==> config.mk <==
export PLATFORM = ihp-sg13g2
export DESIGN_NAME = uart_seg_decoder
export DESIGN_NICKNAME = d
export VERILOG_FILES = /design/src/rtl/uart_seg_decoder.sv
export SDC_FILE = /design/constraint.sdc
export NUM_CORES = 1
export LEC_CHECK = 0
export BUFFER_PORTS_ARGS = -buffer_cell sg13g2_buf_2
export CELL_PAD_IN_SITES_DETAIL_PLACEMENT = 1
export CELL_PAD_IN_SITES_GLOBAL_PLACEMENT = 2
export CORE_ASPECT_RATIO = 1.1
export CORE_MARGIN = 30
export CORE_UTILIZATION = 35
export DETAILED_ROUTE_END_ITERATION = 8
export GPL_TIMING_DRIVEN = 0
export PLACE_DENSITY_LB_ADDON = 0.1
export REMOVE_ABC_BUFFERS = 1
export SYNTH_ARGS = -nofsm -noshare
export SYNTH_HDL_FRONTEND = slang
export SYNTH_SLANG_ARGS = --single-unit
==> constraint.sdc <==
create_clock -name clk -period 1.65 [get_ports clk]
set_clock_uncertainty 0.1 [all_clocks]
set_input_delay 0.33 -clock clk [delete_from_list [all_inputs] [get_ports clk]]
set_output_delay 0.33 -clock clk [all_outputs]
set_load 0.005 [all_outputs]
==> src/rtl/uart_seg_decoder.sv <==
// rtl/uart_seg_decoder.sv - UART byte stream to multi-digit seven-segment frame decoder
// Optional feature macro: DISPLAY_RAW_EN (raw binary mode, two nibbles per byte)
module uart_seg_decoder #(
  parameter int DIGITS = 8
) (
  input  logic                  clk,
  input  logic                  rst_n,
  input  logic                  rx_data_valid,
  input  logic [7:0]            rx_data_out,
  output logic [DIGITS-1:0]     data_en,
  output logic [4*DIGITS-1:0]   seg_data,
  output logic                  frame_done,
  output logic                  char_err
);

  localparam int CW = $clog2(DIGITS + 1);

  // Committed display state, shared by both modes
  logic [4*DIGITS-1:0] seg_q, seg_d;
  logic [DIGITS-1:0]   en_q, en_d;
  logic                fd_q, fd_d;

  assign seg_data   = seg_q;
  assign data_en    = en_q;
  assign frame_done = fd_q;

`ifdef DISPLAY_RAW_EN

  localparam logic [CW-1:0] HALF_LAST = CW'(DIGITS / 2 - 1);

  logic [CW-1:0]       bc_q, bc_d;
  logic [4*DIGITS-1:0] seg_shift;
  logic [DIGITS-1:0]   en_shift;

  // Each byte pushes two nibbles in from the right, high nibble first
  if (DIGITS == 2) begin : g_two
    assign seg_shift = rx_data_out;
    assign en_shift  = 2'b11;
  end else begin : g_wide
    assign seg_shift = {seg_q[4*DIGITS-9:0], rx_data_out};
    assign en_shift  = {en_q[DIGITS-3:0], 2'b11};
  end

  assign char_err = 1'b0;

  // Next state: write display directly, count bytes modulo DIGITS/2 for frame_done
  always_comb begin
    seg_d = seg_q;
    en_d  = en_q;
    bc_d  = bc_q;
    fd_d  = 1'b0;
    if (rx_data_valid) begin
      seg_d = seg_shift;
      en_d  = en_shift;
      if (bc_q == HALF_LAST) begin
        bc_d = '0;
        fd_d = 1'b1;
      end else begin
        bc_d = bc_q + CW'(1);
      end
    end
  end

  // State registers with asynchronous clear
  always_ff @(posedge clk or negedge rst_n) begin
    if (!rst_n) begin
      seg_q <= '0;
      en_q  <= '0;
      bc_q  <= '0;
      fd_q  <= 1'b0;
    end else begin
      seg_q <= seg_d;
      en_q  <= en_d;
      bc_q  <= bc_d;
      fd_q  <= fd_d;
    end
  end

`else

  typedef enum logic [1:0] {ST_EMPTY, ST_PARTIAL, ST_FULL} state_e;

  localparam logic [CW-1:0] FULL_CNT = CW'(DIGITS);

  state_e              state_q, state_d;
  logic [4*DIGITS-1:0] sh_data_q, sh_data_d;
  logic [DIGITS-1:0]   sh_en_q, sh_en_d;
  logic [CW-1:0]       cnt_q, cnt_d;
  logic                ce_q, ce_d;
  logic                is_hex;
  logic [3:0]          nib;

  assign char_err = ce_q;

  // Classify the incoming byte as a hex digit and map it to its nibble value
  always_comb begin
    is_hex = 1'b0;
    nib    = 4'h0;
    if (rx_data_out >= 8'h30 && rx_data_out <= 8'h39) begin
      is_hex = 1'b1;
      nib    = rx_data_out[3:0];
    end else if ((rx_data_out >= 8'h41 && rx_data_out <= 8'h46) ||
                 (rx_data_out >= 8'h61 && rx_data_out <= 8'h66)) begin
      is_hex = 1'b1;
      nib    = rx_data_out[3:0] + 4'd9;
    end
  end

  // Next state: edit the shadow buffer, commit it to the display on CR
  always_comb begin
    state_d   = state_q;
    sh_data_d = sh_data_q;
    sh_en_d   = sh_en_q;
    cnt_d     = cnt_q;
    seg_d     = seg_q;
    en_d      = en_q;
    fd_d      = 1'b0;
    ce_d      = 1'b0;
    if (rx_data_valid) begin
      if (is_hex) begin
        sh_data_d = {sh_data_q[4*DIGITS-5:0], nib};
        sh_en_d   = {sh_en_q[DIGITS-2:0], 1'b1};
        // When full the oldest digit falls off the left and the count saturates
        if (state_q != ST_FULL) begin
          cnt_d   = cnt_q + CW'(1);
          state_d = (cnt_q + CW'(1) == FULL_CNT) ? ST_FULL : ST_PARTIAL;
        end
      end else begin
        case (rx_data_out)
          8'h08: begin
            if (state_q != ST_EMPTY) begin
              sh_data_d = sh_data_q >> 4;
              sh_en_d   = sh_en_q >> 1;
              cnt_d     = cnt_q - CW'(1);
              state_d   = (cnt_q == CW'(1)) ? ST_EMPTY : ST_PARTIAL;
            end
          end
          8'h0D: begin
            seg_d     = sh_data_q;
            en_d      = sh_en_q;
            fd_d      = 1'b1;
            sh_data_d = '0;
            sh_en_d   = '0;
            cnt_d     = '0;
            state_d   = ST_EMPTY;
          end
          8'h1B: begin
            seg_d     = '0;
            en_d      = '0;
            sh_data_d = '0;
            sh_en_d   = '0;
            cnt_d     = '0;
            state_d   = ST_EMPTY;
          end
          8'h0A: ;
          default: ce_d = 1'b1;
        endcase
      end
    end
  end

  // State registers with asynchronous clear
  always_ff @(posedge clk or negedge rst_n) begin
    if (!rst_n) begin
      state_q   <= ST_EMPTY;
      sh_data_q <= '0;
      sh_en_q   <= '0;
      cnt_q     <= '0;
      seg_q     <= '0;
      en_q      <= '0;
      fd_q      <= 1'b0;
      ce_q      <= 1'b0;
    end else begin
      state_q   <= state_d;
      sh_data_q <= sh_data_d;
      sh_en_q   <= sh_en_d;
      cnt_q     <= cnt_d;
      seg_q     <= seg_d;
      en_q      <= en_d;
      fd_q      <= fd_d;
      ce_q      <= ce_d;
    end
  end

`endif

endmodule

==> metrics.yaml, run 1 <==
outcome:
  status: "finished, violations left"
  violations: "fanout limit"
final_layout:
  fin_nets: 537
  diodes: 0
  final_layout_size_suffix_gt1_frac: 0.190
  final-instance-count-excl-fill: 532
  final_util: 0.450
  syn_to_final_growth_pct: 24.9
logic_synthesis:
  yosysWarningCount: 1
  synth_top_area_frac: 0.591
  synthesis.area_mm2: 0.00730
  yosysTopAreaCell: "dfrbpq_1"
  synth.distinct_cells: 31
  ys_ff_latch: 88
  synth.cells.most_frequent: "88 x dfrbpq_1, 73 x a22oi_1, 52 x inv_1"
  ys_seq_area_frac: 0.591
  syn_avg_cell_area_um2: 17.9
  synth.top_cells.by_area: "dfrbpq_1 59%, a22oi_1 11%, a21oi_1 5.2%, nor2_1 4.3%, inv_1 3.9%"
  ys.flop_type: "dfrbpq_1"
  postSynthCellCount: 408
  yosys.cell_count.top_type: "dfrbpq_1"
die:
  die_y_um: 211
  core-area_mm2: 0.0202
  io_pins: 53
  fp-row-count: 39
  die_area_mm2: 0.0418
  n_tap_cell: 0
  initial_core_util: 0.360
  fp.dieW_um: 198
clock_tree:
  clockBufferDepth: 2
  clk_latency_ns: 0.29
  cts_root_buf: "buf_8"
  htreeDepth: 4
  cts-buffers-inserted: 17
  holdBufCountCts: 0
  cts_tree: "built"
  clkSinkCount: 88
  clk_pin_slew_ns: 0.03
setup_path:
  required_ns: 1.71
  cp_max_fo: 8
  cp.arrival_ns: 1.68
  cp-start-kind: "input port"
  endpoint_kind: "flop"
  critPathKind: "in2reg"
global_route:
  grt-ovfl-total: 0
  grt_max_degree: 17
  grt_pass1_wl_um: 25400
  grt_pass1_vias: 3659
  antenna_found_initial: 0
  gr-usage-all-layers: 0.0537
route:
  drc: 0
  dr.pass1.iters: 4
  metal3WireLength_um: 7670
  wl_per_cell_um: 31.5
  first_iter_violations: 165
  viasPerCell: 6.36
  vias: 3384
  routed_wl_um: 16800
  drtAntennaViolNets: 0
  wl_metal4_um: 272
  drt-metal2-wl_um: 8820
  topRoutingLayerUsed: "Metal4"
sta:
  setup_viol: 0
  maxSlewViolCount: 0
  slew-limit-headroom: 0.897
  post-route-period-util: 0.980
  drv_fanout: 1
  worst_slack_ns: 0.0331
  finalHoldViolCount: 0
  min_period_ns: 1.62
  max_clock_freq_mhz: 618
  worst-slew-pin-transition_ns: 0.258
placed_design:
  post-place-ws_ns: -1.16
  place_congestion: 0.508
  dp_cells: 488
  port_buffers: 52
  dp_hpwl_um: 12200
pwr:
  p_leak_nw: 717
  max-vdd-ir-drop_mv: 7.58
  p_per_area_mw_per_mm2: 672
  p_total_mw: 6.13
worst_hold_path:
  hold_class: "in2reg"
job:
  max-cap-violations: 0
## kinds of logic (layout without fill, tap and decap cells)
family                    after synthesis  count (layout)  synth area share
buffers and inverters                  86             210            0.0896
and+or+nand+nor                        91              91             0.111
muxes                                   3               3           0.00746
xor gates and xnor gates                1               1           0.00199
DFF                                    88              88             0.591
AOI/OAI and AO/OA                     139             139             0.199
## state kept, by name, indices dropped and copies added (netlist names)
name and cells:
cnt_q 4, sh_en_q 8, seg_data 32, state_q 2, sh_data_q 32, data_en 8, frame_done 1, char_err 1
## cell type report
type	count	area, um^2
Multi-Input combinational cell	234	2350
Clock inverter	8	43.5
Fill cell	1335	11100
Inverter	52	283
Timing Repair Buffer	133	1380
Clock buffer	17	749
Sequential cell	88	4310
## report_power, final
part | internal [mW] | switching (mW) | total (mW)
Combinational | 0.204 | 0.219 | 0.423
Clock | 1.46 | 0.685 | 2.15
Sequential | 3.34 | 0.214 | 3.56
## layer usage
| layer | vias to the layer above | GRT usage |
|---|---|---|
| Metal4 | 0 | 0 |
| Metal3 | 35 | 0.0899 |
| Metal2 | 1587 | 0.129 |
| Metal5 | - | 0 |
| Metal1 | 1762 | - |
## cells in the final DEF (no fill, tap or decap), types with 2 or more instances in the layout
master,n
nand2_1,8
buf_8,9
buf_1,56
nor4_1,2
nor3_1,5
o21ai_1,12
buf_2,62
nor4_2,3
a21oi_1,42
nand2b_1,4
dfrbpq_1,88
mux2_1,3
nand3_1,9
a221oi_1,7
a21o_1,4
inv_1,60
and4_2,2
or2_1,3
and3_1,4
a22oi_1,73
nor2_1,43
buf_4,3
buf_16,20
## what timing repair did
action,in CTS,in global routing
gates resized for setup,33,22
setup endpoints to repair,46,50
setup buffers,9,13
pin swaps,5,4
## metrics by stage
stage	hold WS, ns	area (um^2)	TNS [ns]
5_1_grt	0.114	9120	-0.116
4_1_cts	0.119	8820	-0.00375
3_5_place_dp	0.193	7850	-46.52
6_report	0.128	9120	0
2_1_floorplan	0.186	6930	-110.24
3_3_place_gp	0.186	7400	-229.21
## worst max-delay path, cell delays in order
cell and delay [ns]:
buf_8 0.06, buf_8 0.08, nor4_2 0.15, and4_2 0.23, buf_8 0.08, a21oi_2 0.04, a221oi_1 0.17, buf_2 0.14
buf_8 0.10, buf_16 0.08, buf_16 0.07, nand3_1 0.09, o21ai_1 0.06
## worst paths after layout
| check | slack (ns) | depth (start not counted) | startpoint | endpoint |
|---|---|---|---|---|
| hold reg to reg | 0.20 | 2 | seg_data[16] | seg_data[16] |
| hold / removal | 0.13 | 2 | rx_data_valid | char_err |
| max in group asynchronous | 0.46 | 4 | rst_n | seg_data[15] |
| setup / recovery | 0.03 | 13 | rx_data_out[1] | sh_data_q[28] |
| setup reg to reg | 0.47 | 6 | state_q[1] | state_q[1] |
| min in group asynchronous | 0.30 | 2 | rst_n | sh_data_q[8] |
Note: power is estimated with default switching activity, not from simulation.
==> inputs of run 2 (changes only) <==
--- a/config.mk
+++ b/config.mk
@@ -9,12 +9,11 @@
 export CELL_PAD_IN_SITES_DETAIL_PLACEMENT = 1
 export CELL_PAD_IN_SITES_GLOBAL_PLACEMENT = 2
 export CORE_ASPECT_RATIO = 1.1
-export CORE_MARGIN = 30
 export CORE_UTILIZATION = 35
 export DETAILED_ROUTE_END_ITERATION = 8
 export GPL_TIMING_DRIVEN = 0
 export PLACE_DENSITY_LB_ADDON = 0.1
-export REMOVE_ABC_BUFFERS = 1
+export SETUP_SLACK_MARGIN = 0.2
 export SYNTH_ARGS = -nofsm -noshare
 export SYNTH_HDL_FRONTEND = slang
 export SYNTH_SLANG_ARGS = --single-unit
==> run 2 against run 1 <==
Compared with the run above:
- the run still ends with fanout limit unresolved
- non-clock buffer count rose by 42
- via count rose by 6.3%
- sequential power rose by 1%
- critical path depth rose by 5
- clock-buffer cell count did not move
- largest cell class unchanged
==> metrics.yaml, run 2 (synthesis gave the netlist of run 1 again) <==
setup_path:
  cp_max_fo: 5
  critPathKind: "in2reg"
  crit_buf_inv: 14
  required_ns: 1.73
  crit_path_cell_trace: "buf_16 -> buf_16 -> buf_16 -> buf_2 -> nand3b_1 -> o21ai_1 -> buf_1 -> buf_1 -> buf_1 -> buf_1 -> buf_1 -> buf_2 -> buf_1 -> buf_1 -> buf_1 -> buf_1 -> a22oi_1 -> and3_1"
  endpoint_kind: "flop"
  slowest_stage: "buf_1"
  cp-start-kind: "input port"
  crit_family: "buffers and inverters"
  cp.arrival_ns: 1.72
  cp_common_cell: "buf_1"
  critical_path.max_stage_delay_ns: 0.12
job:
  max-cap-violations: 0
sta:
  rsz0062_at_grt: "yes"
  maxSlewViolCount: 0
  min_period_ns: 1.64
  drv_fanout: 1
  finalHoldViolCount: 0
  post-route-period-util: 0.995
  slew-limit-headroom: 0.903
  setup_viol: 0
  worst-slew-pin-transition_ns: 0.244
  max_clock_freq_mhz: 609
  worst_slack_ns: 0.00905
die:
  core-area_mm2: 0.0202
  fp-row-count: 39
  die_y_um: 186
  die_area_mm2: 0.0322
  fp.dieW_um: 173
  io_pins: 53
  initial_core_util: 0.360
  n_tap_cell: 0
clock_tree:
  clockBufferDepth: 2
  clkSinkCount: 88
  cts_root_buf: "buf_8"
  cts-buffers-inserted: 17
  clk_pin_slew_ns: 0.03
  htreeDepth: 4
  cts_tree: "built"
  clk_latency_ns: 0.30
route:
  drc: 0
  wl_per_cell_um: 31.0
  vias: 3596
  drtAntennaViolNets: 0
  viasPerCell: 6.26
  first_iter_violations: 204
  routed_wl_um: 17800
  dr.pass1.iters: 4
global_route:
  grt_pass1_vias: 3908
  grt-ovfl-total: 0
  grt_pass1_wl_um: 27400
  antenna_found_initial: 0
  grt_max_degree: 17
  gr-usage-all-layers: 0.0769
final_layout:
  syn_to_final_growth_pct: 42.8
  diodes: 0
  final_layout_size_suffix_gt1_frac: 0.341
  fin_nets: 579
  final_util: 0.515
  final_common_cell: "dfrbpq_1"
  mostFrequentLayoutCells: "88 x dfrbpq_1, 73 x a22oi_1, 66 x buf_2"
placed_design:
  port_buffers: 51
  post-place-ws_ns: -0.623
  dp_hpwl_um: 12800
  place_congestion: 0.485
pwr:
  max-vdd-ir-drop_mv: 6.64
  p_per_area_mw_per_mm2: 607
  p_leak_nw: 660
outcome:
  status: "finished, violations left"
  violations: "fanout limit"
logic_synthesis:
  postSynthNetCount: 419
worst_hold_path:
  hold_class: "in2reg"
run 2: cell types whose count changed in the layout (fill, tap and decap cells not counted), moves of 2 or more:
cell | previous run | this run
a21oi_1 | 42 | 20
buf_16 | 20 | 28
nor2_2 | 1 | 36
and4_2 | 2 | 0
buf_8 | 9 | 35
a21oi_2 | 1 | 23
buf_1 | 56 | 59
buf_2 | 62 | 66
and4_1 | 1 | 3
nor2_1 | 43 | 8
run 2: metrics by stage:
| step | power (mW) | setup TNS (ns) | area, um^2 | hold WS [ns] | instances |
|---|---|---|---|---|---|
| 5_1_grt | 6.55 | -0.162 | 10400 | 0.148 | 574 |
| 4_1_cts | 6.30 | 0 | 9860 | 0.122 | 564 |
| 3_3_place_gp | 3.99 | -26.30 | 7840 | 0.186 | 459 |
| 3_5_place_dp | 4.02 | -33.83 | 8170 | 0.196 | 504 |
| 2_1_floorplan | 3.76 | 0 | 7380 | 0.186 | 408 |
| 6_report | 6.33 | 0 | 10400 | 0.151 | 574 |
run 2: final timing paths:
path	slack [ns]	cells after the start	from	end
hold / removal	0.15	2	rx_data_valid	char_err
hold reg to reg	0.20	2	data_en[7]	data_en[7]
max in group asynchronous	0.60	4	rst_n	seg_data[25]
setup / recovery	0.009	18	rx_data_out[2]	char_err
min in group asynchronous	0.29	2	rst_n	sh_en_q[3]
setup reg to reg	0.45	7	state_q[1]	cnt_q[1]
run 2: report_power, final:
| part | switching [mW] | internal (mW) |
|---|---|---|
| combinational | 0.269 | 0.317 |
| clock | 0.673 | 1.46 |
| sequential | 0.259 | 3.34 |
| total | 1.20 | 5.12 |
run 2: area by class of cell:
class	instances	area (um^2)
fill	1283	9820
sequential	88	4310
multi-input combinational	234	2600
timing repair buffer	141	1850
clock buffer	17	749
buffer	34	581
inverter	52	283
clock inverter	8	43.5
run 2: what timing repair did:
item | CTS | global route
gates resized for setup | 106 | 67
pin swaps | 11 | 34
setup buffers | 35 | 10
hold buffers | 0 | 0
setup endpoints to repair | 81 | 85
run 2: per-layer routing:
metal,global-route usage,part of all wire,wire length (um),up-vias
Metal1,-,-,-,1857
Metal2,0.198,0.57,10100,1700
Metal3,0.116,0.42,7500,39
Metal4,0.00154,0.012,219,0
Metal5,0,0,0,-
==> inputs of run 3 (changes only) <==
--- a/config.mk
+++ b/config.mk
@@ -9,7 +9,7 @@
 export CELL_PAD_IN_SITES_DETAIL_PLACEMENT = 1
 export CELL_PAD_IN_SITES_GLOBAL_PLACEMENT = 2
 export CORE_ASPECT_RATIO = 1.1
-export CORE_UTILIZATION = 35
+export CORE_UTILIZATION = 27
 export DETAILED_ROUTE_END_ITERATION = 8
 export GPL_TIMING_DRIVEN = 0
 export PLACE_DENSITY_LB_ADDON = 0.1
==> run 3 against run 2 <==
Compared with the run above:
- the run still ends with fanout limit unresolved
- cell area down 6.3%
- final cell count fell by 3.0%
- register-to-register slack gained 0.03 ns
- largest power group unchanged
==> metrics.yaml, run 3 (synthesis gave the netlist of run 1 again) <==
sta:
  setup_viol: 0
  maxSlewViolCount: 0
  min_period_ns: 1.60
  worst-slew-pin-transition_ns: 0.281
  rsz0062_at_grt: "yes"
  finalHoldViolCount: 0
  max_clock_freq_mhz: 626
  post-route-period-util: 0.968
  drv_fanout: 1
  slew-limit-headroom: 0.888
setup_path:
  critPathKind: "in2reg"
  endpoint_kind: "flop"
  crit_buf_inv: 8
  cp_common_cell: "buf_16"
  crit_family: "buffers and inverters"
  r2r_slack_ns: 0.48
  crit_path_cell_trace: "buf_16 -> buf_16 -> buf_16 -> o21ai_1 -> and4_1 -> buf_8 -> nor2_2 -> buf_8 -> a221oi_1 -> buf_4 -> buf_2 -> buf_4 -> a21oi_1"
  cp_max_fo: 8
  critical_path.max_stage_delay_ns: 0.19
  cp.arrival_ns: 1.67
  required_ns: 1.72
  cp-start-kind: "input port"
  slowest_stage: "buf_4"
final_layout:
  final-instance-count-excl-fill: 557
  fin_nets: 562
  fill_cells: 1821
  syn_to_final_growth_pct: 33.8
  diodes: 0
  final_util: 0.368
  mostFrequentLayoutCells: "88 x dfrbpq_1, 73 x a22oi_1, 67 x buf_2"
  finalInstanceArea_mm2: 0.00977
  final_layout_size_suffix_gt1_frac: 0.278
  final_common_cell: "dfrbpq_1"
pwr:
  p_leak_nw: 1080
  power_frac_seq: 0.575
  p_comb_frac: 0.081
  p_clk_frac: 0.344
  max-vdd-ir-drop_mv: 12.2
  p_int_mw: 5.07
  power.switching_mw: 1.19
  p_sw_frac: 0.190
  p_per_area_mw_per_mm2: 641
clock_tree:
  holdBufCountCts: 0
  clockBufferDepth: 2
  cts_root_buf: "buf_8"
  cts_tree: "built"
  clk_pin_slew_ns: 0.03
  clk_latency_ns: 0.30
  clkSinkCount: 88
  cts-buffers-inserted: 17
  htreeDepth: 4
job:
  max-cap-violations: 0
die:
  n_tap_cell: 0
  die_y_um: 207
  io_pins: 53
  core-area_mm2: 0.0265
  fp-row-count: 45
  fp.dieW_um: 192
  die_area_mm2: 0.0398
  initial_core_util: 0.275
route:
  wl_per_cell_um: 32.5
  drtAntennaViolNets: 0
  drt-metal2-wl_um: 10200
  vias: 3485
  wl_metal4_um: 161
  dr.pass1.iters: 4
  viasPerCell: 6.26
  metal3WireLength_um: 7710
  drc: 0
  first_iter_violations: 126
  routed_wl_um: 18100
worst_hold_path:
  hold_class: "in2reg"
outcome:
  violations: "fanout limit"
  status: "finished, violations left"
global_route:
  grt-ovfl-total: 0
  grt_pass1_wl_um: 27500
  gr-usage-all-layers: 0.0626
  grt_max_degree: 17
  antenna_found_initial: 0
  grt_pass1_vias: 3821
placed_design:
  place_area_mm2: 0.00817
  dp_hpwl_um: 13600
  place_congestion: 0.472
  port_buffers: 51
  dp_cells: 504
logic_synthesis:
  postSynthNetCount: 419
[run 3: cell types whose count changed in the layout (fill, tap and decap cells not counted), sizes merged]
cell	delta
buf	-17
[run 3: final timing paths]
path / startpoint / endpoint / depth (start not counted)
setup reg to reg: state_q[1] / state_q[1] / 6
max in group asynchronous: rst_n / data_en[2] / 5
hold reg to reg: seg_data[16] / seg_data[16] / 2
hold / removal: rx_data_valid / char_err / 2
min in group asynchronous: rst_n / sh_data_q[2] / 2
setup / recovery: rx_data_out[2] / sh_data_q[9] / 13
[run 3: metrics by stage]
step / hold slack (ns) / worst slack, ns / total power, mW / setup TNS, ns
6_report: 0.133 / 0.0526 / 6.26 / 0
5_1_grt: 0.115 / -0.0405 / 6.50 / -0.616
4_1_cts: 0.119 / 0.0744 / 6.29 / 0
3_5_place_dp: 0.194 / -0.658 / 4.04 / -34.15
3_3_place_gp: 0.186 / -0.241 / 4.01 / -29.20
2_1_floorplan: 0.186 / 0.132 / 3.76 / 0
[run 3: cell type report]
cell class / instances / area, um^2 / area share
sequential: 88 / 4310 / 0.441
multi-input combinational: 234 / 2470 / 0.253
timing repair buffer: 124 / 1400 / 0.143
clock buffer: 17 / 749 / 0.0767
buffer: 34 / 506 / 0.0518
inverter: 52 / 283 / 0.0290
clock inverter: 8 / 43.5 / 0.00446
[run 3: timing repair]
| action | CTS | global route |
|---|---|---|
| pin swaps | 6 | 7 |
| setup buffers | 18 | 10 |
| setup endpoints to repair | 78 | 83 |
| resized for setup | 78 | 27 |
| cloned | 0 | 0 |
[run 3: routing by layer]
layer / global-route usage / part of all wire / vias up
Metal5: 0 / 0.00039 / -
Metal4: 0 / 0.0089 / 3
Metal3: 0.0965 / 0.43 / 32
Metal2: 0.161 / 0.57 / 1630
Metal1: - / - / 1820
[run 3: power groups by stage]
| stage | logic [mW] | registers (mW) | clock network [mW] |
|---|---|---|---|
| 2_1_floorplan | 0.261 | 3.50 | 0 |
| 3_3_place_gp | 0.387 | 3.63 | 0 |
| 3_5_place_dp | 0.424 | 3.62 | 0 |
| 4_1_cts | 0.488 | 3.61 | 2.20 |
| 5_1_grt | 0.567 | 3.64 | 2.29 |
| 6_report | 0.506 | 3.60 | 2.15 |
